<file path="src/rtl/sync_debouncer.sv">
// rtl/sync_debouncer.sv - glitch filter with edge pulses, long-hold pulse and glitch counter
//
// Sits right after the input synchronizer. A level change is accepted only
// after DEBOUNCE_CYCLES consecutive identical samples; a shorter excursion
// is dropped and counted in glitch_cnt.

module sync_debouncer #(
  parameter int DEBOUNCE_CYCLES = 16,
  parameter int HOLD_CYCLES     = 1000,
  parameter bit INIT_LEVEL      = 1'b0
) (
  input  logic       clk,
  input  logic       rst_n,
  input  logic       sync_in,
  input  logic       enable,
  input  logic       clr_glitch,
  output logic       level_out,
  output logic       rise_pulse,
  output logic       fall_pulse,
  output logic       long_hold,
  output logic       pending,
  output logic [7:0] glitch_cnt
);

  // Counter widths; guarded so an illegal parameter still elaborates far
  // enough to reach the fatal check below.
  localparam int DW = (DEBOUNCE_CYCLES >= 1) ? $clog2(DEBOUNCE_CYCLES + 1) : 1;
  localparam int HW = (HOLD_CYCLES >= 1) ? $clog2(HOLD_CYCLES + 1) : 1;

  // Count value held in a PEND state just before the accepting sample.
  localparam logic [DW-1:0] DB_LAST  = DW'(DEBOUNCE_CYCLES - 1);
  localparam logic [HW-1:0] HOLD_MAX = HW'(HOLD_CYCLES);

  if (DEBOUNCE_CYCLES < 1) begin : g_bad_debounce
    $fatal(1, "sync_debouncer: DEBOUNCE_CYCLES must be >= 1");
  end
  if (HOLD_CYCLES < 1) begin : g_bad_hold
    $fatal(1, "sync_debouncer: HOLD_CYCLES must be >= 1");
  end

  typedef enum logic [1:0] {
    STABLE_LO = 2'd0,
    PEND_HI   = 2'd1,
    STABLE_HI = 2'd2,
    PEND_LO   = 2'd3
  } state_e;

  localparam state_e RESET_STATE = INIT_LEVEL ? STABLE_HI : STABLE_LO;

  state_e          state_q, state_d;
  logic [DW-1:0]   db_cnt_q, db_cnt_d;
  logic            level_q, level_d;
  logic            rise_q, rise_d;
  logic            fall_q, fall_d;
  logic [HW-1:0]   hold_cnt_q, hold_cnt_d;
  logic            hold_armed_q, hold_armed_d;
  logic            long_hold_q, long_hold_d;
  logic [7:0]      glitch_q, glitch_d;

  logic            accept_rise;
  logic            accept_fall;
  logic            reject;

  // Qualification FSM: decides acceptance, rejection and the next state.
  always_comb begin
    state_d     = state_q;
    db_cnt_d    = db_cnt_q;
    level_d     = level_q;
    rise_d      = 1'b0;
    fall_d      = 1'b0;
    accept_rise = 1'b0;
    accept_fall = 1'b0;
    reject      = 1'b0;

    if (!enable) begin
      // Frozen: abandon any candidate silently and restart from zero later.
      db_cnt_d = '0;
      if (state_q == PEND_HI) state_d = STABLE_LO;
      if (state_q == PEND_LO) state_d = STABLE_HI;
    end else begin
      case (state_q)
        STABLE_LO: begin
          if (sync_in) begin
            if (DEBOUNCE_CYCLES == 1) begin
              accept_rise = 1'b1;
            end else begin
              state_d  = PEND_HI;
              db_cnt_d = DW'(1);
            end
          end
        end
        PEND_HI: begin
          if (sync_in) begin
            if (db_cnt_q == DB_LAST) accept_rise = 1'b1;
            else                     db_cnt_d    = db_cnt_q + DW'(1);
          end else begin
            state_d  = STABLE_LO;
            db_cnt_d = '0;
            reject   = 1'b1;
          end
        end
        STABLE_HI: begin
          if (!sync_in) begin
            if (DEBOUNCE_CYCLES == 1) begin
              accept_fall = 1'b1;
            end else begin
              state_d  = PEND_LO;
              db_cnt_d = DW'(1);
            end
          end
        end
        PEND_LO: begin
          if (!sync_in) begin
            if (db_cnt_q == DB_LAST) accept_fall = 1'b1;
            else                     db_cnt_d    = db_cnt_q + DW'(1);
          end else begin
            state_d  = STABLE_HI;
            db_cnt_d = '0;
            reject   = 1'b1;
          end
        end
        default: begin
          state_d  = RESET_STATE;
          db_cnt_d = '0;
        end
      endcase
    end

    if (accept_rise) begin
      state_d  = STABLE_HI;
      db_cnt_d = '0;
      level_d  = 1'b1;
      rise_d   = 1'b1;
    end
    if (accept_fall) begin
      state_d  = STABLE_LO;
      db_cnt_d = '0;
      level_d  = 1'b0;
      fall_d   = 1'b1;
    end
  end

  // Long-hold timing: armed by an accepted rise, counts high cycles, fires once.
  always_comb begin
    hold_cnt_d   = hold_cnt_q;
    hold_armed_d = hold_armed_q;
    long_hold_d  = 1'b0;

    if (accept_rise) begin
      hold_cnt_d   = '0;
      hold_armed_d = 1'b1;
    end else if (accept_fall) begin
      // The press ended; a late count on this edge must not fire long_hold.
      hold_armed_d = 1'b0;
    end else if (enable && level_q && hold_armed_q && (hold_cnt_q != HOLD_MAX)) begin
      hold_cnt_d  = hold_cnt_q + HW'(1);
      long_hold_d = (hold_cnt_d == HOLD_MAX);
    end
  end

  // Glitch counter: saturating increment on rejection, clear has priority.
  always_comb begin
    glitch_d = glitch_q;
    if (clr_glitch) begin
      glitch_d = 8'd0;
    end else if (reject && (glitch_q != 8'hFF)) begin
      glitch_d = glitch_q + 8'd1;
    end
  end

  // FSM state and debounce counter registers.
  always_ff @(posedge clk or negedge rst_n) begin
    if (!rst_n) begin
      state_q  <= RESET_STATE;
      db_cnt_q <= '0;
    end else begin
      state_q  <= state_d;
      db_cnt_q <= db_cnt_d;
    end
  end

  // Registered level and edge pulses.
  always_ff @(posedge clk or negedge rst_n) begin
    if (!rst_n) begin
      level_q <= INIT_LEVEL;
      rise_q  <= 1'b0;
      fall_q  <= 1'b0;
    end else begin
      level_q <= level_d;
      rise_q  <= rise_d;
      fall_q  <= fall_d;
    end
  end

  // Hold counter, arm flag and long-hold pulse registers.
  always_ff @(posedge clk or negedge rst_n) begin
    if (!rst_n) begin
      hold_cnt_q   <= '0;
      hold_armed_q <= 1'b0;
      long_hold_q  <= 1'b0;
    end else begin
      hold_cnt_q   <= hold_cnt_d;
      hold_armed_q <= hold_armed_d;
      long_hold_q  <= long_hold_d;
    end
  end

  // Diagnostic glitch counter register.
  always_ff @(posedge clk or negedge rst_n) begin
    if (!rst_n) begin
      glitch_q <= 8'd0;
    end else begin
      glitch_q <= glitch_d;
    end
  end

  assign level_out  = level_q;
  assign rise_pulse = rise_q;
  assign fall_pulse = fall_q;
  assign long_hold  = long_hold_q;
  assign pending    = (state_q == PEND_HI) || (state_q == PEND_LO);
  assign glitch_cnt = glitch_q;

endmodule

</file>
<file path="config.mk">
export PLATFORM = ihp-sg13g2
export DESIGN_NAME = sync_debouncer
export DESIGN_NICKNAME = d
export VERILOG_FILES = /design/src/rtl/sync_debouncer.sv
export SDC_FILE = /design/constraint.sdc
export NUM_CORES = 1
export LEC_CHECK = 0
export BUFFER_PORTS_ARGS = -buffer_cell sg13g2_buf_2
export CAP_MARGIN = 25
export CORE_UTILIZATION = 40
export DETAILED_ROUTE_END_ITERATION = 7
export GPL_ROUTABILITY_DRIVEN = 0
export PLACE_DENSITY = 0.68
export SLEW_MARGIN = 20
export SYNTH_ARGS = -nofsm -noshare
export SYNTH_HDL_FRONTEND = slang
export SYNTH_SLANG_ARGS = --single-unit
</file>
<file path="constraint.sdc">
create_clock -name clk -period 1.2 [get_ports clk]
set_input_delay 0.24 -clock clk [delete_from_list [all_inputs] [get_ports clk]]
set_output_delay 0.24 -clock clk [all_outputs]
set_load 0.03 [all_outputs]
</file>
<file path="ihp-sg13g2_excerpts/config.mk">
# Excerpt of ihp-sg13g2/config.mk
# The design's config.mk overrides what is set with ?=.
export DONT_USE_CELLS += \
sg13g2_lgcp_1 \
sg13g2_sighold \
sg13g2_slgcp_1 \
sg13g2_dfrbp_2
export MIN_ROUTING_LAYER    ?= Metal2
export MAX_ROUTING_LAYER    ?= Metal5
</file>
<file path="ihp-sg13g2_excerpts/tech.lef">
# Excerpt of ihp-sg13g2/lef/sg13g2_tech.lef
LAYER Metal2
  TYPE ROUTING ;
  DIRECTION VERTICAL ;
  PITCH 0.48 ;
  WIDTH 0.20 ;
END Metal2
LAYER Metal3
  TYPE ROUTING ;
  DIRECTION HORIZONTAL ;
  PITCH 0.42 ;
  WIDTH 0.20 ;
END Metal3
LAYER Metal4
  TYPE ROUTING ;
  DIRECTION VERTICAL ;
  PITCH 0.48 ;
  WIDTH 0.20 ;
END Metal4
LAYER Metal5
  TYPE ROUTING ;
  DIRECTION HORIZONTAL ;
  PITCH 0.42 ;
  WIDTH 0.20 ;
END Metal5
# Excerpt of ihp-sg13g2/lef/sg13g2_stdcell.lef
SITE CoreSite
  CLASS CORE ;
  SIZE 0.48 BY 3.78 ;
END CoreSite
</file>
<file path="ihp-sg13g2_excerpts/setRC.tcl">
# Excerpt of ihp-sg13g2/setRC.tcl
# kohm/um and pF/um, for estimates until the routed wires are extracted.
set_layer_rc -layer Metal2 -resistance 2.53519E-03 -capacitance 1.69121E-04
set_layer_rc -layer Metal3 -resistance 1.54329E-03 -capacitance 1.82832E-04
set_layer_rc -layer Metal4 -resistance 6.31424E-04 -capacitance 1.66454E-04
set_layer_rc -layer Metal5 -resistance 6.84051E-04 -capacitance 8.57431E-05
set_wire_rc -signal -resistance 2.07259E-03 -capacitance 1.73072E-04
set_wire_rc -clock -resistance 2.48603E-03 -capacitance 1.44812E-04
</file>
<file path="ihp-sg13g2_excerpts/cells.lib">
/* Parts of the Liberty data used for synthesis and timing (excerpt, values as in the source).
   Cells: for some kinds of gate, the type with the most total area after synthesis of the first
   run. Some cells of the worst setup path after layout of the first run are included. Some of that
   path's arcs have their delay table, with only the index points near the path's slews and loads.
   Other cells, attributes and tables are omitted. */
/* ihp-sg13g2/lib/sg13g2_stdcell_typ_1p20V_25C.lib */
library (sg13g2_stdcell_typ_1p20V_25C) {
  delay_model : table_lookup;
  capacitive_load_unit (1,pf);
  leakage_power_unit : "1pW";
  time_unit : "1ns";
  voltage_unit : "1V";
  input_threshold_pct_fall : 50;
  input_threshold_pct_rise : 50;
  nom_temperature : 25;
  nom_voltage : 1.2;
  output_threshold_pct_fall : 50;
  output_threshold_pct_rise : 50;
  slew_lower_threshold_pct_fall : 20;
  slew_lower_threshold_pct_rise : 20;
  slew_upper_threshold_pct_fall : 80;
  slew_upper_threshold_pct_rise : 80;
  operating_conditions (sg13g2_stdcell_typ_1p20V_25C) {
    process : 1;
    temperature : 25;
    voltage : 1.2;
  }
  lu_table_template (TIMING_DELAY_7x7ds1) {
    variable_1 : input_net_transition;
    variable_2 : total_output_net_capacitance;
  }
  cell (sg13g2_and4_1) {
    area : 14.5152;
    pin (X) {
      direction : "output";
      function : "(A*B*C*D)";
      timing () {
        related_pin : "D";
        timing_sense : positive_unate;
        timing_type : combinational;
        cell_rise (TIMING_DELAY_7x7ds1) {
          index_1 ("0.0186, 0.0966, 0.174");
          index_2 ("0.001, 0.0234");
          values ( \
            "0.139669, 0.222515", \
            "0.167619, 0.250848", \
            "0.188147, 0.272422" \
          );
        }
      }
    }
    pin (A) {
      direction : "input";
      capacitance : 0.00236977;
    }
    pin (B) {
      direction : "input";
      capacitance : 0.00249579;
    }
    pin (C) {
      direction : "input";
      capacitance : 0.00249119;
    }
    pin (D) {
      direction : "input";
      capacitance : 0.00249915;
    }
  }
  cell (sg13g2_buf_1) {
    area : 7.2576;
    pin (X) {
      direction : "output";
      function : "A";
      timing () {
        related_pin : "A";
        timing_sense : positive_unate;
        timing_type : combinational;
        cell_rise (TIMING_DELAY_7x7ds1) {
          index_1 ("0.0186, 0.0966, 0.174");
          index_2 ("0.001, 0.0234, 0.039");
          values ( \
            "0.0497009, 0.115315, 0.158891", \
            "0.0829743, 0.149228, 0.192875", \
            "0.103788, 0.170779, 0.214343" \
          );
        }
      }
    }
    pin (A) {
      direction : "input";
      capacitance : 0.00226339;
    }
  }
  cell (sg13g2_dfrbpq_1) {
    area : 48.9888;
    cell_leakage_power : 510.516;
    pin (Q) {
      direction : "output";
      function : "IQ";
      timing () {
        related_pin : "CLK";
        timing_sense : non_unate;
        timing_type : rising_edge;
        cell_rise (TIMING_DELAY_7x7ds1) {
          index_1 ("0.0186, 0.0966, 0.174");
          index_2 ("0.001, 0.0234");
          values ( \
            "0.156312, 0.221556", \
            "0.193883, 0.259702", \
            "0.219552, 0.28525" \
          );
        }
      }
    }
    pin (CLK) {
      direction : "input";
      capacitance : 0.00276968;
    }
    pin (D) {
      direction : "input";
      capacitance : 0.00141962;
    }
    pin (RESET_B) {
      direction : "input";
      capacitance : 0.00508666;
    }
    ff (IQ,IQN) {
      clear : "RESET_B'";
      clocked_on : "CLK";
      next_state : "D";
    }
  }
  cell (sg13g2_mux2_1) {
    area : 18.144;
    cell_leakage_power : 246.339;
    pin (X) {
      direction : "output";
      function : "(!S*A0)+(S*A1)";
    }
    pin (A0) {
      direction : "input";
      capacitance : 0.00278055;
    }
    pin (A1) {
      direction : "input";
      capacitance : 0.00288461;
    }
    pin (S) {
      direction : "input";
      capacitance : 0.00505031;
    }
  }
  cell (sg13g2_nand2_1) {
    area : 7.2576;
    pin (Y) {
      direction : "output";
      function : "!(A*B)";
      timing () {
        related_pin : "B";
        timing_sense : negative_unate;
        timing_type : combinational;
        cell_fall (TIMING_DELAY_7x7ds1) {
          index_1 ("0.0186, 0.0966");
          index_2 ("0.001, 0.0234");
          values ( \
            "0.0350609, 0.128175", \
            "0.0596944, 0.16506" \
          );
        }
      }
    }
    pin (A) {
      direction : "input";
      capacitance : 0.00288593;
    }
    pin (B) {
      direction : "input";
      capacitance : 0.00297812;
    }
  }
  cell (sg13g2_nor3_1) {
    area : 9.072;
    cell_leakage_power : 95.0841;
    pin (Y) {
      direction : "output";
      function : "!(A+B+C)";
      timing () {
        related_pin : "C";
        timing_sense : negative_unate;
        timing_type : combinational;
        cell_fall (TIMING_DELAY_7x7ds1) {
          index_1 ("0.0186, 0.0966");
          index_2 ("0.001, 0.0234, 0.039");
          values ( \
            "0.0238641, 0.073307, 0.106512", \
            "0.0474234, 0.119443, 0.155677" \
          );
        }
      }
    }
    pin (A) {
      direction : "input";
      capacitance : 0.00301098;
    }
    pin (B) {
      direction : "input";
      capacitance : 0.00302226;
    }
    pin (C) {
      direction : "input";
      capacitance : 0.00289876;
    }
  }
  cell (sg13g2_nor4_1) {
    area : 10.8864;
    pin (Y) {
      direction : "output";
      function : "!(A+B+C+D)";
      timing () {
        related_pin : "D";
        timing_sense : negative_unate;
        timing_type : combinational;
        cell_rise (TIMING_DELAY_7x7ds1) {
          index_1 ("0.0966, 0.174, 0.3294");
          index_2 ("0.001, 0.0234");
          values ( \
            "0.0957404, 0.36616", \
            "0.114737, 0.393262", \
            "0.142229, 0.450934" \
          );
        }
      }
    }
    pin (A) {
      direction : "input";
      capacitance : 0.00298675;
    }
    pin (B) {
      direction : "input";
      capacitance : 0.003003;
    }
    pin (C) {
      direction : "input";
      capacitance : 0.00297233;
    }
    pin (D) {
      direction : "input";
      capacitance : 0.00283259;
    }
  }
}
</file>
Yosys cells after proc, flatten, opt, wreduce, memory -nomap -nowiden
Cells that the tools add are included.

Flip-flop bits (word level): 30. Bits in latches: 0. Bits in writable memories: 0. Bits in read-only memories: 0. Input bits: 5. Output and inout port bits: 13. Logic and storage cells: 81. Memories: 0.

Add/subtract/negate cells: 3. $mul: 0. Div/mod/pow operators: 0. Order comparisons: 0. Eq/ne operators: 12. Shift operators: 0. Mux-type cells: 44. Bitwise operators: 0. Reductions and logical operators: 13.

Operators with widths (number): $mux 5 (8); $mux 10 (3); $ne 5x5->1 const B (4); $pmux 5 s4 (1); $mux 1 (19); $mux 2 (9); $mux 8 (2); $add 10x1->10 const B (1); $eq 10x10->1 const B (1); $ne 10x10->1 const B (1); $add 8x1->8 const B (1); $ne 8x8->1 const B (1); $pmux 2 s4 (1); $reduce_bool 2->1 (3); $add 5x1->5 const B (1); $eq 5x4->1 const B (1); $reduce_and 5->1 (1); $reduce_bool 5->1 (1); $eq 2x2->1 const B (2); $logic_and 1x1->1 (4); $reduce_and 2->1 (2); $eq 2x1->1 const B (1); $logic_not 2->1 (1); $ne 2x2->1 const B (1); 2 further kinds (2).

Depth between registers and ports, before layout
Gate-level depths: netlist of the first run.

Depth after elaboration: 7. Mapped depth: 5. Mapped depth without buffers: 5.

Worst setup path before layout of the first run
No wires, ideal clock.

Path kind: register to register. Start: reg state_q[0]. End: reg hold_cnt_q[2]. Data arrival time: 1.045 ns. Slack: 0.033 ns. Stages on the path, launching flop included: 6. Buffers on the path: 1. Clock period less this slack: 1.167 ns. Cell sequence: dfrbpq_1 nand3b_1 nor4_2 buf_8 nor2b_2 mux2_1.

Longest elaborated chain between the ends: 5. Elaborated cells between the ends (all ways): 10. Classes of those cells: eq/ne (3); mux (5); reduce/logical (2).

Ends and longest elaborated chain: start, declared (line 50) `state_e state_q, state_d;`; start signal, assigned (line 177) `state_q <= state_d;`; $eq 2x1->1 / $eq 2x2->1 (equally long branches) (line 81) `case (state_q)`; $mux 1 (line 81); $mux 1 (line 75) `if (!enable) begin`; $ne 2x2->1 (no source line) / $reduce_bool 2->1 (equally long branches); $reduce_and 2->1 (no source line); end signal, assigned (line 202) `hold_cnt_q <= hold_cnt_d;`; end, declared (line 55) `logic [HW-1:0] hold_cnt_q, hold_cnt_d;`.

Several ways; a longest one is shown, not always the timed one. A chain may end at the register's enable or synchronous reset.

Final worst setup path of the first run
Start: reg state_q[0]. End: reg glitch_q[6], in the netlist glitch_cnt[6].

Longest elaborated chain between the ends: 5. Elaborated cells between the ends (all ways): 6. Classes of those cells: eq/ne (2); mux (2); reduce/logical (2).

Ends and longest elaborated chain: $eq 2x2->1 / $eq 2x1->1 (equally long branches) (line 81); $pmux 1 s2 * (line 81); $mux 1 * (line 75); $logic_and 1x1->1 * (line 166) `end else if (reject && (glitch_q != 8'hFF)) begin`; $reduce_bool 2->1 (no source line) *; end signal, assigned (line 213) `glitch_q <= glitch_d;`; end, declared (line 58) `logic [7:0] glitch_q, glitch_d;`.

Mark *: on every way between the ends. The rest lies on a longest branch, timed or not.

The excerpt's cells in the synthesized netlist of the first run
Cells by type: dfrbpq_1 (number 30, area 1469.7 µm²); mux2_1 (number 9, area 163.3 µm²); nor3_1 (number 13, area 117.9 µm²); nand2_1 (number 12, area 87.1 µm²); nor4_1 (number 7, area 76.2 µm²); and4_1 (number 3, area 43.5 µm²); buf_1 (number 2, area 14.5 µm²); other types (22) (number 96, area 941.7 µm²); total (number 172, area 2913.9 µm²).

Cell delays on the worst setup path of the routed design of the first run
With extracted wires. A load is pins plus wire; the timer also models wire resistance, so a delay can differ from the table's value at that load.

Path kind: register to register. Launch clock arrival: 0.2216 ns.

Arcs: dfrbpq_1 (pins CLK to Q, edges rise to rise, wire delay to the input 0.0000 ns, input slew 0.0352 ns, load 0.0140 pF, cell delay 0.2022 ns); buf_1 (pins A to X, edges rise to rise, wire delay to the input 0.0002 ns, input slew 0.0655 ns, load 0.0192 pF, cell delay 0.1234 ns); nand2_1 (pins B to Y, edges rise to fall, wire delay to the input 0.0001 ns, input slew 0.0862 ns, load 0.0223 pF, cell delay 0.1547 ns); nor4_1 (pins D to Y, edges fall to rise, wire delay to the input 0.0003 ns, input slew 0.1420 ns, load 0.0033 pF, cell delay 0.1351 ns); buf_1 (pins A to X, edges rise to rise, wire delay to the input 0.0000 ns, input slew 0.1326 ns, load 0.0198 pF, cell delay 0.1485 ns); and4_1 (pins D to X, edges rise to rise, wire delay to the input 0.0003 ns, input slew 0.0895 ns, load 0.0035 pF, cell delay 0.1743 ns); nor3_1 (pins C to Y, edges rise to fall, wire delay to the input 0.0000 ns, input slew 0.0423 ns, load 0.0023 pF, cell delay 0.0343 ns).

Data arrival time: 1.1950 ns. Required time: 1.3077 ns. Slack: 0.1127 ns.

==> results by group, run 1 <==
STA
  – Max Fclk: 919.7 MHz
  – Setup TNS: 0 ps
  – Final worst path period share: 0.9061
  – Period minus WS final: 1087 ps
  – Hold Vio Cnt, Final: 0
  – Setup violations, final: 0
  – Worst-Margin Slew: 239.4 ps
  – Final hold slack: 163.3 ps
  – Slew Limit Headroom: 0.9045
  – Pins over their fanout limit: 0
  – Max-slew violation count: 0
  – RSZ-0062 raised after global routing: false
  – Clock Skew: 6.822 ps

Critical path
  – Critical path class: flip-flop to flip-flop
  – Reg2reg start: state_q[0]
  – R2r setup slk: 110 ps
  – CP delay by family, top: simple AND/OR/NAND/NOR gates
  – CP Max Fanout: 5
  – CP bufs+invs: 2
  – Crit path DAT: 1200 ps
  – Crit-path slowest cell: dfrbpq_1
  – R2R Path End: glitch_cnt[6]
  – Critical Path RT: 1310 ps
  – CP peak stage delay: 200 ps
  – Worst R2R Path Depth: 6
  – CP dominant cell by count: buf_1
  – CP endpoint kind: flip-flop
  – Worst setup SP type: flip-flop
  – CP Cell Sequence: buf_1 -> nand2_1 -> nor4_1 -> buf_1 -> and4_1 -> nor3_1

Flow run
  – Max Cap Viol: 0

Power and ir drop
  – Leak: 0.2464 µW
  – Worst IR Drop VDD: 3.114 mV
  – Pwr per Cell Area: approximately 620 nW/µm²

Layout
  – Layout cell share with drive strength beyond 1: 0.1826
  – Inserted Diodes: 0
  – Layout area overhead: 15.07%
  – Non-filler cells, final: 219
  – Commonest non-fill, non-tap cells in the layout: dfrbpq_1 (30), buf_2 (22), buf_1 (18), nor2_1 (15), nor3_1 (13)
  – Nets: ~220
  – Most common cell after layout, fill and taps aside: dfrbpq_1
  – Final Instance Area: 3353 µm²

Detailed routing
  – Vias: around 1300
  – Drt first-iter violations: 79
  – Drt pass-1 iters: 4
  – DRC errors left: 0
  – Metal4 routed WL: 44 µm
  – Vias per cell: 6.082
  – Routed WL: 4876 µm
  – Antenna viol nets, final: 0
  – Avg WL per Cell: between 20 and 25 µm
  – WL Metal3: 2353 µm
  – Wl on Metal2: 2477 µm

Clock network
  – H-tree levels: 3
  – CTS root buf: buf_4
  – CTS sink cnt: 30
  – Cts repair resizes: 0
  – Clk slew on worst S/H paths: 40 ps
  – Inserted Clock Buffers: 9
  – CTS Hold Bufs: 0
  – CTS tree: built
  – Postcts setup bufs: 0
  – Deepest clock path buffer count: 2
  – Skew-Pair Late Insertion Delay: 230 ps

Place
  – DP Area: 3208 µm²
  – Port-buffer cells: 17
  – Inst Count DP: around 210
  – Dpl hpwl: approximately 3700 µm

Global routing
  – Grt peak-use layer: Metal2
  – Total track usage: 0.05181
  – First-pass GRT wire length: 8056 µm
  – Metal3 GRT Util: 0.08599
  – Vias in the first global route: 1338
  – GRT overflow: 0
  – Initial antenna violation count: 0
  – Metal2 Use GR: 0.1257
  – Metal4 Usage GRT: 0
  – Largest net degree at the start of global routing: 9

Synth
  – Flops & latches, synth: 30
  – Synth top area share: 0.5044
  – Synthesis Warnings: 1
  – Syn_area_per_cell: 16.94 µm²
  – Sequential cell area fraction in the yosys report: 0.5044
  – Cell area after synthesis: 2914 µm²
  – Post-synth top flop: dfrbpq_1
  – Syn Inst Count: 172
  – Syn_nets: about 180
  – Yosys cell types: 29
  – Ranking of synthesized cells by area: dfrbpq_1 (50%), mux2_1 (5.6%), nor3_1 (4.0%)
  – Synth area leader: dfrbpq_1

Floorplanning
  – Die area: 14480 µm²
  – Initial Util: 0.4124
  – Row cnt: 22
  – Die H: 120.4 µm
  – CORE AREA: approximately 7000 µm²
  – # IOs: 18
  – Die width: approximately 120 µm
  – Tapcell count: 0

Min path
  – Worst hold path type: input pin to flip-flop
  – Hold Path End: glitch_cnt[7]
  – Min-delay src: clr_glitch
  – Hold Path Stages: 2

Outcome
  – Status: finished clean
[through the flow]
step           utilization  total power [µW]  worst slack, ps
2_1_floorplan            -              1524            32.96
3_3_place_gp        0.4540              1575            25.78
3_5_place_dp        0.4540              1578            14.04
4_1_cts             0.4741              2093            108.9
5_1_grt             0.4746              2160            6.957
6_report            0.4746              2080            112.7
[sequential cells by signal (all words and copies together) (netlist names)]
name,cells
hold_cnt_q,10
state_q,2
glitch_cnt,8
level_out,1
fall_pulse,1
hold_armed_q,1
rise_pulse,1
db_cnt_q,5
long_hold,1
[how the worst max path moves through the flow]
stage | from | to | cells past startpoint
after global placement | sync_in | db_cnt_q[2] | 6
after global routing | db_cnt_q[2] | long_hold | 5
after CTS | state_q[1] | db_cnt_q[3] | 5
after detailed placement | sync_in | db_cnt_q[3] | 6
final | state_q[0] | glitch_cnt[6] | 6
after floorplan | state_q[0] | hold_cnt_q[2] | 5
[synthesized netlist by cell type (3+ instances only)]
library cell  instances
dfrbpq_1             30
nor2_1               15
nor3_1               13
nand2_1              12
a21oi_1              11
mux2_1                9
inv_1                 8
nand4_1               8
o21ai_1               8
nand3_1               7
nor4_1                7
nand2b_1              5
nor2b_1               5
or3_1                 5
and3_1                4
and4_1                3
nand3b_1              3
[layout make-up]
class                           count  area, µm²
Fill cell                         421       3712
Sequential cell                    30       1470
Timing Repair Buffer               41      353.8
Inverter                            9      50.80
Clock inverter                      2      10.89
Clock buffer                        9      130.6
Multi-Input combinational cell    128       1337
[cell families (layout without fill, tap and decap cells)]
logic type | after synthesis | in the layout | synth area share
simple gates | 97 | 97 | 0.3300
flops | 30 | 30 | 0.5044
compound gates | 21 | 21 | 0.06787
buf+inv | 14 | 61 | 0.03674
mux | 9 | 9 | 0.05604
xor+xnor | 1 | 1 | 0.004981
[where the power goes]
part           switching [µW]  internal, µW  total (µW)
Sequential               30.3          1400        1430
Combinational            72.1          62.3         134
Clock                     236           278         514
[routing by layer]
metal | vias up | share of wire
Metal1 | 734 | -
Metal5 | - | 0
Metal4 | 0 | 0.0090
Metal2 | 588 | 0.51
Metal3 | 10 | 0.48
Power figures use the tool's default switching activity.
==> run 2: changes to the inputs <==
--- a/config.mk
+++ b/config.mk
@@ -10,7 +10,7 @@
 export CORE_UTILIZATION = 40
 export DETAILED_ROUTE_END_ITERATION = 7
 export GPL_ROUTABILITY_DRIVEN = 0
-export PLACE_DENSITY = 0.68
+export PLACE_DENSITY = 0.66
 export SLEW_MARGIN = 20
 export SYNTH_ARGS = -nofsm -noshare
 export SYNTH_HDL_FRONTEND = slang
==> run 2 against run 1 <==
  * Hold slack worse by 9.8 ps
  * Register-to-register slack worse by 30 ps
  * Wire length down 5.0%
  * Total power down 0.55%
  * Flip-flop and latch count unchanged
  * Clock skew down 2.0 ps
  * Worst setup slack worse by 33 ps
==> results by group, run 2 (synthesis results as in run 1) <==
Floorplanning
  – Die width: 120.4 µm (unchanged)
  – CORE AREA: 7065 µm² (unchanged)
  – # IOs: 18 (unchanged)
  – Die H: 120.4 µm (unchanged)
  – Initial Util: 0.4124 (unchanged)
  – Die area: 14480 µm² (unchanged)
  – Tapcell count: 0 (unchanged)
  – Row cnt: 22 (unchanged)

STA
  – Max-slew violation count: 0 (unchanged)
  – Final hold slack: 153.5 ps (was 163.3 ps)
  – Setup violations, final: 0 (unchanged)
  – Hold Vio Cnt, Final: 0 (unchanged)
  – Max Fclk: 892.2 MHz (was 919.7 MHz)
  – Setup TNS: 0 ps (unchanged)
  – Worst-Margin Slew: 228.7 ps (was 239.4 ps)
  – Period minus WS final: 1121 ps (was 1087 ps)
  – RSZ-0062 raised after global routing: false (unchanged)
  – Pins over their fanout limit: 0 (unchanged)
  – Final worst path period share: 0.9340 (was 0.9061)
  – Slew Limit Headroom: 0.9088 (was 0.9045)
  – Clock Skew: 4.817 ps (was 6.822 ps)

Critical path
  – Crit-path slowest cell: dfrbpq_1 (unchanged)
  – CP endpoint kind: flip-flop (unchanged)
  – Worst setup SP type: flip-flop (unchanged)
  – CP delay by family, top: simple AND/OR/NAND/NOR gates (unchanged)
  – CP peak stage delay: 220 ps (was 200 ps)
  – R2R Path End: hold_cnt_q[6] (was glitch_cnt[6])
  – CP bufs+invs: 1 (was 2)
  – CP Cell Sequence: nand3_1 -> nor4_2 -> buf_1 -> nor2b_1 -> mux2_1 (was buf_1 -> nand2_1 -> nor4_1 -> buf_1 -> and4_1 -> nor3_1)
  – Critical Path RT: 1300 ps (was 1310 ps)
  – R2r setup slk: 80 ps (was 110 ps)
  – Worst R2R Path Depth: 5 (was 6)
  – CP Max Fanout: 8 (was 5)
  – Crit path DAT: 1220 ps (was 1200 ps)
  – Critical path class: flip-flop to flip-flop (unchanged)
  – Reg2reg start: db_cnt_q[2] (was state_q[0])

Min path
  – Hold Path End: glitch_cnt[7] (unchanged)
  – Hold Path Stages: 2 (unchanged)
  – Min-delay src: clr_glitch (unchanged)
  – Worst hold path type: input pin to flip-flop (unchanged)

Layout
  – Final Instance Area: 3297 µm² (was 3353 µm²)
  – Nets: 219 (was 224)
  – Largest Register: hold_cnt_q (unchanged)
  – Layout cell share with drive strength beyond 1: 0.1729 (was 0.1826)
  – Inserted Diodes: 0 (unchanged)
  – Commonest non-fill, non-tap cells in the layout: dfrbpq_1 (30), buf_2 (20), buf_1 (16), nor2_1 (15), nor3_1 (13) (was dfrbpq_1 (30), buf_2 (22), buf_1 (18), nor2_1 (15), nor3_1 (13))
  – Fillers: 431 (was 421)
  – Layout area overhead: 13.14% (was 15.07%)
  – Most common cell after layout, fill and taps aside: dfrbpq_1 (unchanged)
  – Flip-flop count of the largest register after layout: 10 (unchanged)

Place
  – Dpl hpwl: 3423 µm (was 3703 µm)
  – DP Area: 3153 µm² (was 3208 µm²)
  – Port-buffer cells: 17 (unchanged)

Global routing
  – Metal2 Use GR: 0.1095 (was 0.1257)
  – Grt peak-use layer: Metal2 (unchanged)
  – Largest net degree at the start of global routing: 9 (unchanged)
  – Vias in the first global route: 1427 (was 1338)
  – Total track usage: 0.05045 (was 0.05181)
  – Metal4 Usage GRT: 0 (unchanged)
  – Initial antenna violation count: 0 (unchanged)
  – GRT overflow: 0 (unchanged)
  – Metal3 GRT Util: 0.09354 (was 0.08599)
  – First-pass GRT wire length: 7927 µm (was 8056 µm)

Detailed routing
  – Drt first-iter violations: 54 (was 79)
  – Vias: 1360 (was 1332)
  – DRC errors left: 0 (unchanged)
  – Antenna viol nets, final: 0 (unchanged)
  – Routed WL: 4630 µm (was 4876 µm)
  – Drt pass-1 iters: 4 (unchanged)
  – Vias per cell: 6.355 (was 6.082)
  – Avg WL per Cell: 21.64 µm (was 22.26 µm)

Clock network
  – Deepest clock path buffer count: 2 (unchanged)
  – Clk slew on worst S/H paths: 40 ps (about the same)
  – Inserted Clock Buffers: 9 (unchanged)
  – CTS root buf: buf_4 (unchanged)
  – Skew-Pair Late Insertion Delay: 220 ps (was 230 ps)
  – H-tree levels: 3 (unchanged)
  – CTS tree: built (unchanged)
  – CTS sink cnt: 30 (unchanged)
  – Postcts setup bufs: 0 (unchanged)

Flow run
  – Max Cap Viol: 0 (unchanged)

Outcome
  – Status: finished clean (unchanged)

Power and ir drop
  – Pwr per Cell Area: 627.3 nW/µm² (was 620.2 nW/µm²)
  – Leak: 0.2458 µW (was 0.2464 µW)
  – PnR Total Power: 2068 µW (was 2080 µW)
  – Worst IR Drop VDD: 4.460 mV (was 3.114 mV)
[run 2: cell types whose count changed in the layout (fill, tap and decap cells not counted)]
cell,delta
buf_1,-2
buf_2,-2
buf_8,-1
[run 2: worst register-to-register path, stage delays in order, from the launching register on]
cell and delay (ps):
dfrbpq_1 220, nand3_1 210, nor4_2 190, buf_1 200
nor2b_1 70, mux2_1 120
[run 2: area by class of cell]
type                            count  area [µm²]  share of cell area
Sequential cell                    30        1470              0.4458
Multi-Input combinational cell    128        1337              0.4056
Timing Repair Buffer               36       297.6             0.09026
Clock buffer                        9       130.6             0.03963
Inverter                            9       50.80             0.01541
Clock inverter                      2       10.89            0.003302
[run 2: how the worst max path moves through the flow]
| stage | cells after the start | slack [ps] | end | startpoint |
|---|---|---|---|---|
| after floorplan | 5 | 30 | hold_cnt_q[2] | state_q[0] |
| after global placement | 5 | 70 | hold_cnt_q[9] | enable |
| after detailed placement | 6 | 60 | hold_cnt_q[2] | sync_in |
| after CTS | 5 | 100 | hold_cnt_q[6] | db_cnt_q[2] |
| after global routing | 5 | 20 | hold_cnt_q[6] | db_cnt_q[2] |
| final | 5 | 80 | hold_cnt_q[6] | db_cnt_q[2] |
[run 2: power breakdown]
part | total, µW | internal, µW | switching [µW]
logic | 130 | 60.4 | 69.2
registers | 1430 | 1400 | 30.5
clock network | 507 | 278 | 229
total | 2070 | 1740 | 329
[run 2: metrics by stage]
| stage | std cells | util | setup WS (ps) |
|---|---|---|---|
| final | 214 | 0.4666 | 79.22 |
| after CTS | 214 | 0.4664 | 95.15 |
| after global placement | 203 | 0.4463 | 69.11 |
| after floorplan | 172 | - | 32.96 |
| after global routing | 214 | 0.4666 | 18.61 |
| after detailed placement | 203 | 0.4463 | 63.90 |
[run 2: timing repair]
action | CTS | global route
setup endpoints to repair | 0 | 1
hold buffers | 0 | 0
gates resized for setup | 0 | 1
[run 2: layer usage]
| metal | wire length, µm | vias up |
|---|---|---|
| Metal2 | 2178 | 609 |
| Metal1 | - | 725 |
| Metal3 | 2360 | 24 |
| Metal4 | 82 | 2 |
| Metal5 | 9 | - |
